==> src/rtl/multi_scanner_ring.sv <==
// multi_scanner_ring: ring of N_SCAN buffer scanners with pre-wake handoff.
// Define SCAN_STATS_EN to add saturating xfer_total / flush_total outputs.
module multi_scanner_ring #(
    parameter int N_SCAN    = 2,
    parameter int DEPTH     = 10,
    parameter int CNT_W     = 4,
    parameter int STBY_LVL  = 8,
    parameter int START_LVL = 9,
    parameter int DIV_BITS  = 24,
    localparam int IDX_W    = $clog2(N_SCAN)
) (
    input  logic                    clk,
    input  logic                    reset,
    input  logic                    startSystem,
    input  logic                    startScan,
    input  logic                    startTransfer,
    output logic [3*N_SCAN-1:0]     state_bus,
    output logic [CNT_W*N_SCAN-1:0] count_bus,
    output logic [N_SCAN-1:0]       ready_to_transfer,
    output logic [IDX_W-1:0]        active_idx,
    output logic                    clk_led
`ifdef SCAN_STATS_EN
    ,
    output logic [15:0]             xfer_total,
    output logic [15:0]             flush_total
`endif
);

    localparam logic [2:0] LOWPOWER     = 3'b000;
    localparam logic [2:0] STANDBY      = 3'b001;
    localparam logic [2:0] COLLECTING   = 3'b010;
    localparam logic [2:0] IDLE         = 3'b011;
    localparam logic [2:0] TRANSFERRING = 3'b100;
    localparam logic [2:0] FLUSHING     = 3'b101;

    localparam logic [CNT_W-1:0] C_DEPTH = CNT_W'(DEPTH);
    localparam logic [CNT_W-1:0] C_STBY  = CNT_W'(STBY_LVL);
    localparam logic [CNT_W-1:0] C_START = CNT_W'(START_LVL);
    localparam logic [CNT_W-1:0] C_ONE   = CNT_W'(1);
    localparam logic [CNT_W-1:0] C_TWO   = CNT_W'(2);

    logic              tick;
    logic              any_coll;
    logic [N_SCAN-1:0] coll;
    logic [N_SCAN-1:0] wake;
    logic [N_SCAN-1:0] go;
    logic [N_SCAN-1:0] adv;
    logic [N_SCAN-1:0] elig;
    logic [N_SCAN-1:0] take;
    logic [IDX_W-1:0]  idx_n;

    if (DIV_BITS == 0) begin : g_nodiv
        assign tick = 1'b1;
    end else begin : g_div
        logic [DIV_BITS-1:0] div;
        always_ff @(posedge clk or negedge reset) begin
            if (!reset) div <= '0;
            else        div <= div + DIV_BITS'(1);
        end
        assign tick = &div;
    end

    always_ff @(posedge clk or negedge reset) begin
        if (!reset)    clk_led <= 1'b0;
        else if (tick) clk_led <= ~clk_led;
    end

    assign any_coll = |coll;
    // lowest-index IDLE scanner not being flushed wins startTransfer
    assign take = elig & (~elig + N_SCAN'(1));

    for (genvar g = 0; g < N_SCAN; g++) begin : g_scan
        localparam int SUCC = (g + 1) % N_SCAN;
        logic [2:0]       st;
        logic [2:0]       st_n;
        logic [CNT_W-1:0] cnt;
        logic [CNT_W-1:0] cnt_n;
        logic             mine;

        assign mine        = active_idx == IDX_W'(g);
        assign coll[g]     = st == COLLECTING;
        assign wake[SUCC]  = coll[g] && cnt >= C_STBY;
        assign go[SUCC]    = coll[g] && cnt >= C_START;
        assign adv[g]      = coll[g] && cnt == C_DEPTH && coll[SUCC];
        assign elig[g]     = st == IDLE && !go[g];

        assign state_bus[3*g +: 3]         = st;
        assign count_bus[CNT_W*g +: CNT_W] = cnt;
        assign ready_to_transfer[g]        = st == IDLE;

        always_comb begin
            st_n  = st;
            cnt_n = cnt;
            unique case (st)
                LOWPOWER: begin
                    if (go[g])
                        st_n = COLLECTING;
                    else if (wake[g] || (startSystem && mine && !any_coll))
                        st_n = STANDBY;
                end
                STANDBY: begin
                    if (go[g] || (startScan && mine)) st_n = COLLECTING;
                end
                COLLECTING: begin
                    if (cnt != C_DEPTH)   cnt_n = cnt + C_ONE;
                    else if (coll[SUCC])  st_n  = IDLE;
                end
                IDLE: begin
                    if (go[g])                          st_n = FLUSHING;
                    else if (startTransfer && take[g])  st_n = TRANSFERRING;
                end
                TRANSFERRING: begin
                    if (cnt == '0) st_n  = LOWPOWER;
                    else           cnt_n = cnt - C_ONE;
                end
                FLUSHING: begin
                    if (cnt == '0)       st_n  = go[g] ? COLLECTING : LOWPOWER;
                    else if (cnt < C_TWO) cnt_n = '0;
                    else                 cnt_n = cnt - C_TWO;
                end
                default: begin
                    st_n  = LOWPOWER;
                    cnt_n = '0;
                end
            endcase
        end

        always_ff @(posedge clk or negedge reset) begin
            if (!reset) begin
                st  <= LOWPOWER;
                cnt <= '0;
            end else if (tick) begin
                st  <= st_n;
                cnt <= cnt_n;
            end
        end
    end

    always_comb begin
        idx_n = active_idx;
        for (int i = 0; i < N_SCAN; i++)
            if (adv[i]) idx_n = IDX_W'((i + 1) % N_SCAN);
    end

    always_ff @(posedge clk or negedge reset) begin
        if (!reset)    active_idx <= '0;
        else if (tick) active_idx <= idx_n;
    end

`ifdef SCAN_STATS_EN
    logic [N_SCAN-1:0] xfer_done;
    logic [N_SCAN-1:0] flush_start;

    for (genvar g = 0; g < N_SCAN; g++) begin : g_ev
        assign xfer_done[g]   = g_scan[g].st == TRANSFERRING &&
                                g_scan[g].cnt == '0;
        assign flush_start[g] = g_scan[g].st == IDLE && go[g];
    end

    function automatic logic [15:0] sat_add(input logic [15:0]       a,
                                            input logic [N_SCAN-1:0] ev);
        logic [16:0] s;
        s = {1'b0, a} + 17'($countones(ev));
        return s[16] ? 16'hFFFF : s[15:0];
    endfunction

    always_ff @(posedge clk or negedge reset) begin
        if (!reset) begin
            xfer_total  <= '0;
            flush_total <= '0;
        end else if (tick) begin
            xfer_total  <= sat_add(xfer_total, xfer_done);
            flush_total <= sat_add(flush_total, flush_start);
        end
    end
`endif

endmodule

==> config.mk <==
export PLATFORM = asap7
export DESIGN_NAME = multi_scanner_ring
export DESIGN_NICKNAME = d
export VERILOG_FILES = /design/src/rtl/multi_scanner_ring.sv
export SDC_FILE = /design/constraint.sdc
export NUM_CORES = 1
export LEC_CHECK = 0
export ABC_AREA = 0
export BUFFER_PORTS_ARGS = -buffer_cell BUFx2_ASAP7_75t_R
export CORE_UTILIZATION = 55
export CORNER = BC
export DETAILED_ROUTE_END_ITERATION = 7
export GPL_ROUTABILITY_DRIVEN = 0
export PLACE_DENSITY = 0.79
export RECOVER_POWER = 100
export SYNTH_ARGS = -nofsm -noshare
export SYNTH_HDL_FRONTEND = slang
export SYNTH_SLANG_ARGS = --single-unit
==> constraint.sdc <==
# times in ps, capacitances in fF
create_clock -name clk -period 519 [get_ports clk]
set_clock_uncertainty 5 [all_clocks]
set_input_delay 103.8 -clock clk [delete_from_list [all_inputs] [get_ports clk]]
set_output_delay 103.8 -clock clk [all_outputs]
set_load 0.5 [all_outputs]
# ---- Yosys cells after proc, flatten, opt, wreduce, memory -nomap -nowiden
# Cells that the tools add are included.
dict set report op_classes {
  eq_ne 34
  order_cmp 6
  n_reduce_logical 39
  n_bitwise 6
  n_addsub 8
  muxes 34
}
# op count
set op_table {}
lappend op_table {{31-bit AND reduction} 2}
lappend op_table {{28-bit AND reduction} 2}
lappend op_table {{3-bit 2-to-1 mux} 18}
lappend op_table {{3-bit case mux with 6 select lines} 2}
lappend op_table {{4-bit 2-to-1 mux} 8}
lappend op_table {{4-bit case mux with 4 select lines} 2}
lappend op_table {{2-bit inequality test, second input constant} 13}
lappend op_table {{25-bit AND reduction} 1}
lappend op_table {{24-bit by 1-bit adder with 24-bit output, second input constant} 1}
lappend op_table {{24-bit AND reduction} 1}
lappend op_table {{1-bit logical AND} 18}
lappend op_table {{4-bit greater-or-equal comparator, second input constant} 4}
lappend op_table {{3-bit by 2-bit equality test with 1-bit output, second input constant} 4}
lappend op_table {{3-bit equality test, second input constant} 4}
lappend op_table {{4-bit by 1-bit adder with 4-bit output, second input constant} 2}
lappend op_table {{4-bit equality test, second input constant} 2}
lappend op_table {{4-bit logical NOT} 2}
lappend op_table {{4-bit by 2-bit < comparator with 1-bit output, second input constant} 2}
lappend op_table {{4-bit inequality test, second input constant} 2}
lappend op_table {{4-bit by 1-bit subtractor with 4-bit output, second input constant} 2}
lappend op_table {{4-bit by 2-bit subtractor with 4-bit output, second input constant} 2}
lappend op_table {{3-bit by 1-bit equality test with 1-bit output, second input constant} 2}
lappend op_table {{3-bit logical NOT} 2}
lappend op_table {{2-bit by 1-bit inequality test with 1-bit output, second input constant} 3}
lappend op_table {{other kinds (13)} 26}
dict set report totals {
  regBits 40
}

# ---- Depth between registers and ports, before layout
# Gate-level depths: netlist (run 1).
dict set report logic_depth {
  ltp_word 11
  mapped_depth 10
}

# ---- Worst setup path before layout (run 1)
# OpenSTA, ideal clock, no wires.
dict set report synth_path {
  path_kind {reg2reg}
  startpoint {register g_div.div[0]}
  endpoint {register g_scan[1].st[1]}
  arrival_time_ps 252.0
  period_less_slack_ps 272.3
  setup_time_ps 15.3
  stages_incl_launch_ff 8
  path_slack_ps 246.7
  cell_sequence {DFFASRHQNx1 -> OR5x1 -> OR5x1 -> BUFx3 -> OR3x2 -> OR4x2 -> OR4x1 -> OAI21x1}
}
dict set report synth_between {
  elab_chain_cells 1
}
# element line
set synth_lines {}
lappend synth_lines {{from (decl)} 55} ;# logic [DIV_BITS-1:0] div;
lappend synth_lines {{from (signal assigned)} 58} ;# else div <= div + DIV_BITS'(1);
lappend synth_lines {{31-bit AND reduction (no source line)} -}
lappend synth_lines {{to (signal assigned)} 133} ;# st <= st_n;
lappend synth_lines {{to (decl)} 74} ;# logic [2:0] st;
# No other way between the ends.
# A chain may end at the register's enable or synchronous reset.

# ---- Worst setup path in the final report (run 1)
# Ends and elaborated chain as after synthesis.

==> results of run 1 <==
## per-layer routing
metal | wire (µm) | vias to the layer above
M4 | 51 | 20
M5 | 13 | 0
M3 | 279 | 130
M2 | 226 | 1357
M7 | 0 | -
M6 | 0 | 0
M1 | - | 904
## how the worst max path moves through the flow
stage	startpoint	end
global placement	g_div.div[0]$_DFF_PN0_	g_scan[1].st[1]$_DFFE_PN0P_
CTS	g_scan[1].st[1]$_DFFE_PN0P_	ready_to_transfer[1]
floorplan	g_div.div[0]$_DFF_PN0_	g_scan[1].st[1]$_DFFE_PN0P_
detailed placement	g_div.div[0]$_DFF_PN0_	g_scan[1].st[1]$_DFFE_PN0P_
global route	g_scan[1].st[1]$_DFFE_PN0P_	ready_to_transfer[1]
finish	g_div.div[0]$_DFF_PN0_	g_scan[1].st[1]$_DFFE_PN0P_
## power by group
part	leakage (nW)	internal (mW)	switching (mW)	total [mW]
Combinational	16.0	0.00112	0.00600	0.00713
Sequential	4.14	0.0668	0	0.0668
Clock	0.511	0.0274	0.0379	0.0653
Total	20.7	0.0953	0.0439	0.139
## cells in the mapped netlist
library cell,number,area [µm²]
DFFASRHQNx1,40,15.2
AND3x1,11,0.962
OR4x1,10,1.02
FAx1,4,0.816
OA211x2,4,0.467
AO211x2,1,0.233
OA21x2,14,1.43
TIEHIx1,1,0.0437
BUFx2,14,1.02
AO21x1,10,0.875
AOI221x1,2,0.408
OR5x1,3,0.350
AOI211x1,1,0.175
OR2x2,5,0.437
BUFx3,1,0.0875
MAJx2,2,0.262
XNOR2x2,5,0.802
OR4x2,1,0.117
OR3x1,17,1.49
AO32x1,3,0.350
OAI21x1,14,1.63
XOR2x2,16,2.57
NOR3x1,2,0.321
AO22x1,1,0.131
AOI21x1,4,0.467
NAND2x1,13,1.14
AND4x1,2,0.204
AO221x1,3,0.437
AND2x2,10,0.875
INVx1,24,1.05
OAI22x1,1,0.146
OR3x2,1,0.102
NOR2x1,6,0.525
## state kept, by name, indices dropped and copies added, names as in the netlist
register / flops
g_div.div: 24
active_idx: 1
g_scan.cnt: 8
g_scan.st: 6
clk_led: 1
## per-stage QoR
step	setup WS, ps	instances	area [µm²]	total power [mW]
2_1_floorplan	247	285	37.8	0.0730
3_3_place_gp	233	350	40.0	0.0760
3_5_place_dp	228	350	40.0	0.0761
4_1_cts	217	357	40.7	0.140
5_1_grt	209	357	40.6	0.144
6_report	216	357	40.6	0.139
## layout make-up
| cell class | count | area [µm²] | share of cell area [%] |
|---|---|---|---|
| well taps | 58 | 1.69 | 4.16 |
| clock buffers | 6 | 0.598 | 1.47 |
| tie cells | 40 | 1.75 | 4.30 |
| repair buffers | 22 | 1.60 | 3.95 |
| multi-input cells | 166 | 18.7 | 46.0 |
| flip-flops and latches | 40 | 15.2 | 37.3 |
| clock inverters | 1 | 0.0875 | 0.215 |
| inverters | 24 | 1.05 | 2.58 |
## cells by family (layout without fill, tap and decap cells)
logic type / count (synthesis) / after routing / share of synthesized area (%)
flip-flops: 40 / 40 / 42.0
buffers and inverters: 39 / 53 / 5.98
AO/OA/AOI/OAI: 58 / 58 / 18.7
XOR/XNOR: 21 / 21 / 9.33
adder cells (fa/ha/maj): 6 / 6 / 2.99
AND/OR/NAND/NOR: 81 / 81 / 20.9
other: 1 / 40 / 0.121
==> run summary, run 1 <==
The tightest min-delay check is of the reg -> reg type. Cells with a size suffix above 1 make up 28.8% of the layout. By startpoint and endpoint, the worst setup path is classified as reg -> reg. The die width was 10.1 µm; the number of port buffers was 22. The startpoint identified for the worst register-to-register timing path is g_div.div[0]$_DFF_PN0_.

Clock-pin slew was measured on the worst setup and hold paths at 27 ps. CTS saw 40 sinks. In this run the most critical hold path is launched from g_div.div[23]$_DFF_PN0_. After detailed routing, the average wire length per cell comes to 1.60 µm. In the layout the commonest cells are DFFASRHQNx1 (40), TIEHIx1 (40), BUFx2 (27). Static timing analysis puts the maximum clock frequency at 3.30 GHz.

The routed design could run at a clock period as short as 303 ps. The height of the chip was 10.1 µm; the minimum setup slack among reg-to-reg paths was 216 ps. 23 I/O pins were placed. In the global route stage, M2 resource usage came out at 18.2%. Cell count of the worst hold path: 1. Relative to the synthesized area, the layout overhead comes to 12.6%. The total power per unit cell area was 3430 mW/mm²; the worst hold slack after final layout was 34.4 ps. The tools report the count of warnings emitted by yosys as 1. Setup violations remaining at the end of the flow were counted as 0. Count of maximum capacitance violations: 0. The run finished with clean final reports. For the post-synthesis cell count, the log shows 246. TritonCTS built the clock tree. The synthesized area per cell was 0.147 µm².

Along the worst path, the maximum fanout reaches 8. The final layout contains 308 nets. In the global route stage, M3 resource usage came out at 13.8%. Grouping stages by cell kind, the critical path spends the most delay in simple AND/OR/NAND/NOR gates. The via density per instance was 6.75.

The instance count on the critical path came out at 6. The final layout contains routed wiring with a total length of 570 µm. The run gives 0 as the number of diodes added for antenna fixing. The tools report the required time at the worst-slack endpoint as 539 ps.

Master of the slowest instance on the critical path: DFFASRHQNx1. The DRC violations left was 0; the initial core utilization was 57.3%. Of the synthesized area, sequential elements account for 42.0%. Measured against its own limit, the worst slew margin works out to 58.7%. The final-layout fill cell count is 363, and the synthesized flop and latch total is 40. Detailed routing inserted a total of 2,411 vias. The final-report max-slew violation count came out at 0. The final design utilization was 64.5%.

In this run, distinct cell masters in the synthesized netlist total 33. Entering global routing, the biggest net connects 41 pins. The placeable core region is 63.0 µm², and the total congestion overflow is 0. Counting along the longest clock path gives a buffer depth of 2. For the worst-skew pair, the clock arrives at the later sink with an insertion delay of 40 ps. After legalization and detailed placement, the total HPWL measured 436 µm.

The logs give 29 for the row count and 0 for the final antenna-violating net count. After layout, the worst path uses 58.3% of the clock period. The first-pass detailed-route iteration total came out at 3. For the H-tree depth reported by CTS, the log shows 2. STA classifies the critical path endpoint as a register. CTS placed an instance of BUFx2 at the clock tree root. Clock tree synthesis inserted a total of 5 buffers.

Gates resized during post-CTS repair numbered 0. The analysis attributes to cell leakage a power of 20.7 nW. The slew of the pin with the lowest slew margin was 132 ps. Once the clock tree was built, the setup fixing pass inserted 0 buffers. Number of global-route vias before repair: 2,200. The worst hold path endpoint is g_div.div[23]$_DFF_PN0_.

For the worst voltage drop across the vdd grid, the log shows 1.27 mV. Adding up every negative setup slack in the final design gives 0 ps. The number of cells on the worst reg-to-reg path is 6. The detailed router finished its first iteration with 58 violations. The first global-routing pass estimated 986 µm of wire.

The layer with the highest usage after global routing is M2. Global routing consumed, on the M4 layer, 2.55% of the routing resources. The reg-to-reg critical path endpoint is g_scan[1].st[1]$_DFFE_PN0P_.

The global router's overall resource usage is 7.40%. For this design, the CTS-stage hold fixing added 0 buffers. Setup repair after global routing left no endpoint under its margin.

The count of final hold-check violations was 0; the number of buffers and inverters on the critical path was 0. Data arrives at the worst endpoint at 323 ps. The die covers 102 µm².

Traced cell by cell, the critical path runs through OR5x1 > OR5x1 > OR3x1 > OR4x1 > OR4x1 > OAI21x1. The worst setup path is launched from a register. The largest single stage delay on the critical path is 58 ps. In this run the cell area of the synthesized design comes to 36.1 µm².
Power figures use the tool's default switching activity.
==> run 2, diff against run 1 <==
- clock period: 519 -> 312 ps (I/O delays scaled with it)
==> run summary, run 2 (synthesized netlist as in run 1, its figures left out) <==
For the count of final hold-check violations, the log shows 0. For this run, design rule violations remaining after detail routing come to 0. The tools report the final antenna-violating net count as 0. At the later pin of the worst-skew pair, clock insertion delay measures 41 ps. At the pin with the least slew margin, the transition time is 131 ps. The number of port buffers works out to 22.

In the global route stage, overall resource usage came out at 7.54%. Among all stages on the critical path, the largest delay is contributed by DFFASRHQNx1. The critical path goes through OR5x1 > OR5x1 > OR3x1 > OR4x1 > OR4x1 > OAI21x1.

The logs give 59.0% for the worst slew margin relative to its limit and 57.3% for the initial core utilization. Summing internal, switching and leakage power gives 0.224 mW. The clock network accounts for 45.1% of the total power. The first routing iteration left 66 violations.

The die is 10.1 µm tall. The flow ran to the end, and the final reports show no timing, DRC or antenna violations. Critical path start-end classification: reg -> reg. The number of diodes added for antenna fixing came out at 0. Type of element launching the critical path: a register.

Buffers inserted to repair hold after CTS numbered 0. CTS built an H-tree with a depth of 2. The die is 10.1 µm wide. The area growth from synthesis to layout is 13.7%. The combined flip-flop and latch cell area was 15.2 µm²; the total routed wirelength was 590 µm. Per report_power, the sequential group accounts for 49.6% of the total. Nature of the critical path endpoint: a register.

The final total negative setup slack was 0 ps; the number of global-route vias before repair was 2,295. Together, buffers and inverters on the worst path number 0. TritonCTS built the clock tree. TritonCTS created 5 clock buffers. In this run the static leakage power is 21.1 nW. The flip-flop count of the largest register after layout is 24.

Grouping stages by cell kind, the critical path spends the most delay in simple AND/OR/NAND/NOR gates. In the final layout, the multi-input gates occupy 18.7 µm². For this design, the sink count on the clock tree is 40. The routed wire length per instance is 1.62 µm, and the total power per unit cell area is 5460 mW/mm².

In the layout the commonest cells are DFFASRHQNx1 (40), TIEHIx1 (40), BUFx2 (33). The largest registers in the layout are g_div.div (24), g_scan.cnt (8), g_scan.st (6). The run gives 65.1% as the final design utilization.

The cell count after placement is 356, and the post-layout net count is 314. The run gives 3.57 GHz as the fmax. The maximum number of pins on one net before global-route repair was 41; the final-layout fill cell count was 357. Cell internal power was estimated by the tool at 0.142 mW.

The placeable core region is 63.0 µm², and the via density per instance is 6.75. Across the VDD grid, the largest voltage drop is 1.93 mV. After clock tree synthesis, the clock-pin slew on the worst setup and hold paths is 32 ps. After global routing the overflow that remains totals 0.

The register with the highest flop count is g_div.div. The final critical-path share of the clock period was 89.7%. The floorplan has 29 rows. The first TritonRoute pass finished after 2 iterations.

The logs give 23 for the top-level port count and 102 µm² for the area of the die. Across the run, the number of max-cap violations was 0. The tools report the total setup violations reported at the end of the flow as 0. Setup repair after global routing left no endpoint under its margin.

For this design the total switching power over the nets is 0.0821 mW. The cell sitting at the root of the clock tree is a BUFx2. The detailed-route via count was 2,458; the required time at the worst-slack endpoint was 333 ps. Counting along the longest clock path gives a buffer depth of 2.

The final-report max-slew violation count was 0; the worst path arrival time was 301 ps. The combinational share of power was 5.3%. The maximum fanout count along the critical path works out to 6.

The worst hold path class is in -> async. The final period demand of the worst path is 280 ps. The tools report the sum of net half-perimeters after detailed placement as 445 µm. The tools report the first-pass GRT wire length as 1000 µm. The tools report the number of buffers added for setup after CTS as 0. The tools report the minimum setup slack among reg-to-reg paths as 32 ps. The tightest hold path in the finished design has a slack of 34.8 ps. The finished layout holds 364 standard cells, fillers aside.

In this run switching power makes up 36.7% of total power. Gates resized during post-CTS repair numbered 0. The critical path's largest stage delay is 59 ps, and the ratio of cells with drive above 1 in the final layout is 30.4%.
==> run 2: changes by cell type in the layout (fill, tap and decap cells not counted), sizes merged <==
cell,previous run,this run
BUF,28,33
INV,25,27
==> run 2: final cells by class <==
type                            count  area share (%)
Sequential cell                    40            37.0
Clock inverter                      3           0.640
Multi-Input combinational cell    166            45.6
Tap cell                           58            4.12
Inverter                           24            2.56
Timing Repair Buffer               28            4.98
Tie cell                           40            4.26
Clock buffer                        5           0.888
==> run 2: final timing paths <==
check | from | to | cells past startpoint
max | g_div.div[0]$_DFF_PN0_ | g_scan[1].st[1]$_DFFE_PN0P_ | 6
min | reset | g_scan[0].st[2]$_DFFE_PN0P_ | 1
max reg2reg | g_div.div[0]$_DFF_PN0_ | g_scan[1].st[1]$_DFFE_PN0P_ | 6
min reg2reg | g_div.div[23]$_DFF_PN0_ | g_div.div[23]$_DFF_PN0_ | 1
max in group asynchronous | reset | g_div.div[15]$_DFF_PN0_ | 1
min in group clk | g_div.div[23]$_DFF_PN0_ | g_div.div[23]$_DFF_PN0_ | 1
==> run 2: per-stage QoR <==
step | cell area (µm²) | setup slack (ps)
global placement | 40.5 | 50.2
global route | 41.0 | 24.1
CTS | 41.1 | 39.8
detailed placement | 40.5 | 46.5
finish | 41.0 | 32.2
floorplan | 37.8 | 39.7
==> run 2: power by group through the flow <==
stage / clock network, mW / logic [mW] / registers (mW)
3_5_place_dp: 0 / 0.0117 / 0.115
4_1_cts: 0.101 / 0.0117 / 0.111
6_report: 0.101 / 0.0119 / 0.111
5_1_grt: 0.107 / 0.0129 / 0.111
3_3_place_gp: 0 / 0.0116 / 0.115
2_1_floorplan: 0 / 0.00654 / 0.115
==> run 2: per-layer routing <==
layer / up-vias / GRT usage [%] / routed length, µm
M4: 17 / 2.43 / 57
M6: 0 / 0 / 0
M5: 0 / 2.16 / 13
M3: 151 / 14.7 / 288
M2: 1373 / 17.7 / 231
M1: 917 / - / -
M7: - / 0 / 0
==> run 3, diff against run 2 <==
- CTS_BUF_LIST: not set -> BUFx16f_ASAP7_75t_R
- CTS_CLUSTER_DIAMETER: not set -> 15
==> run summary, run 3 (synthesized netlist as in run 1, its figures left out) <==
The run finished with clean final reports. The total power per unit cell area is 8620 mW/mm². For the count of final hold-check violations, the log shows 0.

The register with the highest flop count was g_div.div. The height of the chip is 10.1 µm. The slew of the pin with the lowest slew margin is 131 ps. Grouping stages by cell kind, the critical path spends the most delay in simple AND/OR/NAND/NOR gates.

The run gives 0 as the final-report max-slew violation count. The tools report the required time at the worst-slack endpoint as 324 ps. 23 I/O pins were placed. The logs give 63.0 µm² for the placeable core region and 5 for the clock buffer count from CTS. In this run the worst path has a maximum fanout of 6. Setup repair after global routing left no endpoint under its margin. After clock tree synthesis, the setup repair step added 0 buffers. TritonCTS built the clock tree. For the row count, the log shows 29. In the final layout, the multi-input gates occupy 18.7 µm².

The flip-flop count of the largest register after layout came out at 24. Launch point of the worst reg-to-reg path: g_div.div[0]$_DFF_PN0_. In the final routing, the length of wire on M2 measures 224 µm. The minimum setup slack among reg-to-reg paths was 37 ps. Clock latency reported for the late side of the worst-skew pair: 33 ps.

Summing all placed instances gives a cell area of 40.5 µm². The count of maximum capacitance violations is 0, and the total setup violations reported at the end of the flow is 0. The worst setup margin came out at 36.7 ps. The worst setup path is launched from a register. Global routing used 7.74% of the available tracks across all layers. Leaving out fill and tap cells, the most frequent cells in the layout are DFFASRHQNx1 (40), TIEHIx1 (40), BUFx2 (28). Reg-to-reg critical path endpoint: g_scan[1].st[1]$_DFFE_PN0P_.

The worst path needs 275 ps of the cycle, external delays included. For this configuration, the core starts out at a cell density of 57.3%. OpenSTA, run right after detailed placement, puts the worst setup slack at 46.5 ps. Once layout is done, the placed cells without fillers occupy 42.3 µm². Input and output buffers added on the ports amount to 22. The H-tree was split into 2 levels. The ratio of cells with drive above 1 in the final layout is 30.4%, and the combinational share of power is 3.3%. The start point of the critical path was g_div.div[0]$_DFF_PN0_. The fmax is 3.63 GHz.

The worst hold path terminates at g_div.div[23]$_DFF_PN0_. The worst setup path is captured at a register. The worst reg2reg path depth came out at 6. The worst-case IR drop observed on VDD is 4.62 mV.

Relative to the synthesized area, the layout overhead comes to 17.1%. After clock tree synthesis, the clock-pin slew on the worst setup and hold paths is 10 ps. The routed wire length per instance was 1.66 µm.

The tree is rooted in a BUFx16f. In the routed design, unresolved DRC markers number 0. The critical path goes through OR5x1 > OR5x1 > OR3x1 > OR4x1 > OR4x1 > OAI21x1. For the first-pass detailed-route iteration total, the log shows 3. The worst path arrival time is 287 ps, and the cell count of the worst hold path is 1.

The number of buffers on the longest clock path came out at 2. The post-layout net count is 314, and the critical path's largest stage delay is 54 ps. The share of total power in the clock network is 65.8%. Counting every sink on the clock net gives 40. Critical path start-end classification: reg -> reg. The analysis attributes to cell leakage a power of 22.5 nW. The final-layout fill cell count is 348, and the sum of net half-perimeters after detailed placement is 445 µm.

The floorplan step set the die width to 10.1 µm. The net switching power is 0.0980 mW, and the DRC marker count from the first detailed-route iteration is 61. The min-delay analysis places its worst path in the category reg -> reg. The worst slew margin relative to its limit is 59.0%, and the routed length on M3 is 300 µm. Detailed routing placed a total of 66 µm of wire on M4. The critical hold path startpoint was g_div.div[23]$_DFF_PN0_. The detailed-route via count was 2,500. On the critical path, the stage with the largest delay is an instance of DFFASRHQNx1. The first-pass GRT wire length was 1020 µm. The final total negative setup slack is 0 ps, and the share of total power consumed by net switching is 26.9%.

The count of cells resized by post-cts repair is 0, and the maximum number of pins on one net before global-route repair is 41. The critical path contains buffers and inverters numbering 0 combined. The largest registers in the layout are g_div.div (24), g_scan.cnt (8), g_scan.st (6). In this run, flip-flops and latches consume 30.9% of the power. Once detail routing completed, the nets flagged for antenna violations numbered 0. The repair_antennas step left the layout with diodes totalling 0. The final layout contains routed wiring with a total length of 603 µm.

For this design, the CTS-stage hold fixing added 0 buffers. The internal power of the cells totals 0.266 mW. The via density per instance is 6.87, and the area of the die is 102 µm². The final critical-path share of the clock period was 88.2%. The number of global-route vias before repair was 2,307; the combined flip-flop and latch cell area was 15.2 µm².

The run gives 0 as the total congestion overflow.
run 3: cell type report:
class	instances	share of cell area (%)
timing repair buffer	28	4.83
inverter	24	2.48
sequential	40	35.9
tap	58	4.00
tie	40	4.14
multi-input combinational	166	44.3
clock buffer	5	3.79
clock inverter	3	0.621
run 3: worst max-delay path by stage:
stage                             endpoint  slack [ps]  cells after the start
2_1_floorplan  g_scan[1].st[1]$_DFFE_PN0P_          40                      7
3_3_place_gp   g_scan[1].st[1]$_DFFE_PN0P_          50                      6
3_5_place_dp   g_scan[1].st[1]$_DFFE_PN0P_          46                      6
4_1_cts        g_scan[1].st[1]$_DFFE_PN0P_          44                      6
5_1_grt        g_scan[1].st[1]$_DFFE_PN0P_          30                      6
6_report       g_scan[1].st[1]$_DFFE_PN0P_          37                      6
run 3: power by group through the flow:
stage	registers [mW]	logic [mW]	clock network [mW]
after CTS	0.113	0.0117	0.241
after global routing	0.113	0.0129	0.248
after global placement	0.115	0.0116	0
after floorplan	0.115	0.00654	0
after detailed placement	0.115	0.0117	0
final	0.113	0.0119	0.240
run 3: metrics by stage:
stage / total power, mW / util (%) / std cells / hold WS [ps]
finish: 0.364 / 67.1 / 364 / 35.0
global route: 0.373 / 67.1 / 364 / 37.4
CTS: 0.365 / 67.3 / 364 / 35.1
detailed placement: 0.127 / 64.3 / 356 / 34.1
global placement: 0.127 / 64.3 / 356 / 34.4
floorplan: 0.121 / - / 285 / 32.5
run 3: worst reg2reg max path: cells and delay by family (launching register included):
family	cells	stage delay, ps
DFF	1	54
and+or+nand+nor	5	195
AOI/OAI and AO/OA	1	7
run 3: per-layer routing:
metal  global-route usage [%]  vias up  share of wire (%)
M5                       1.94        0                2.0
M3                       15.1      168                 50
M6                          0        0                  0
M4                       2.55       20                 11
M7                          0        -                  0
M1                          -      917                  -
M2                       18.4     1395                 37
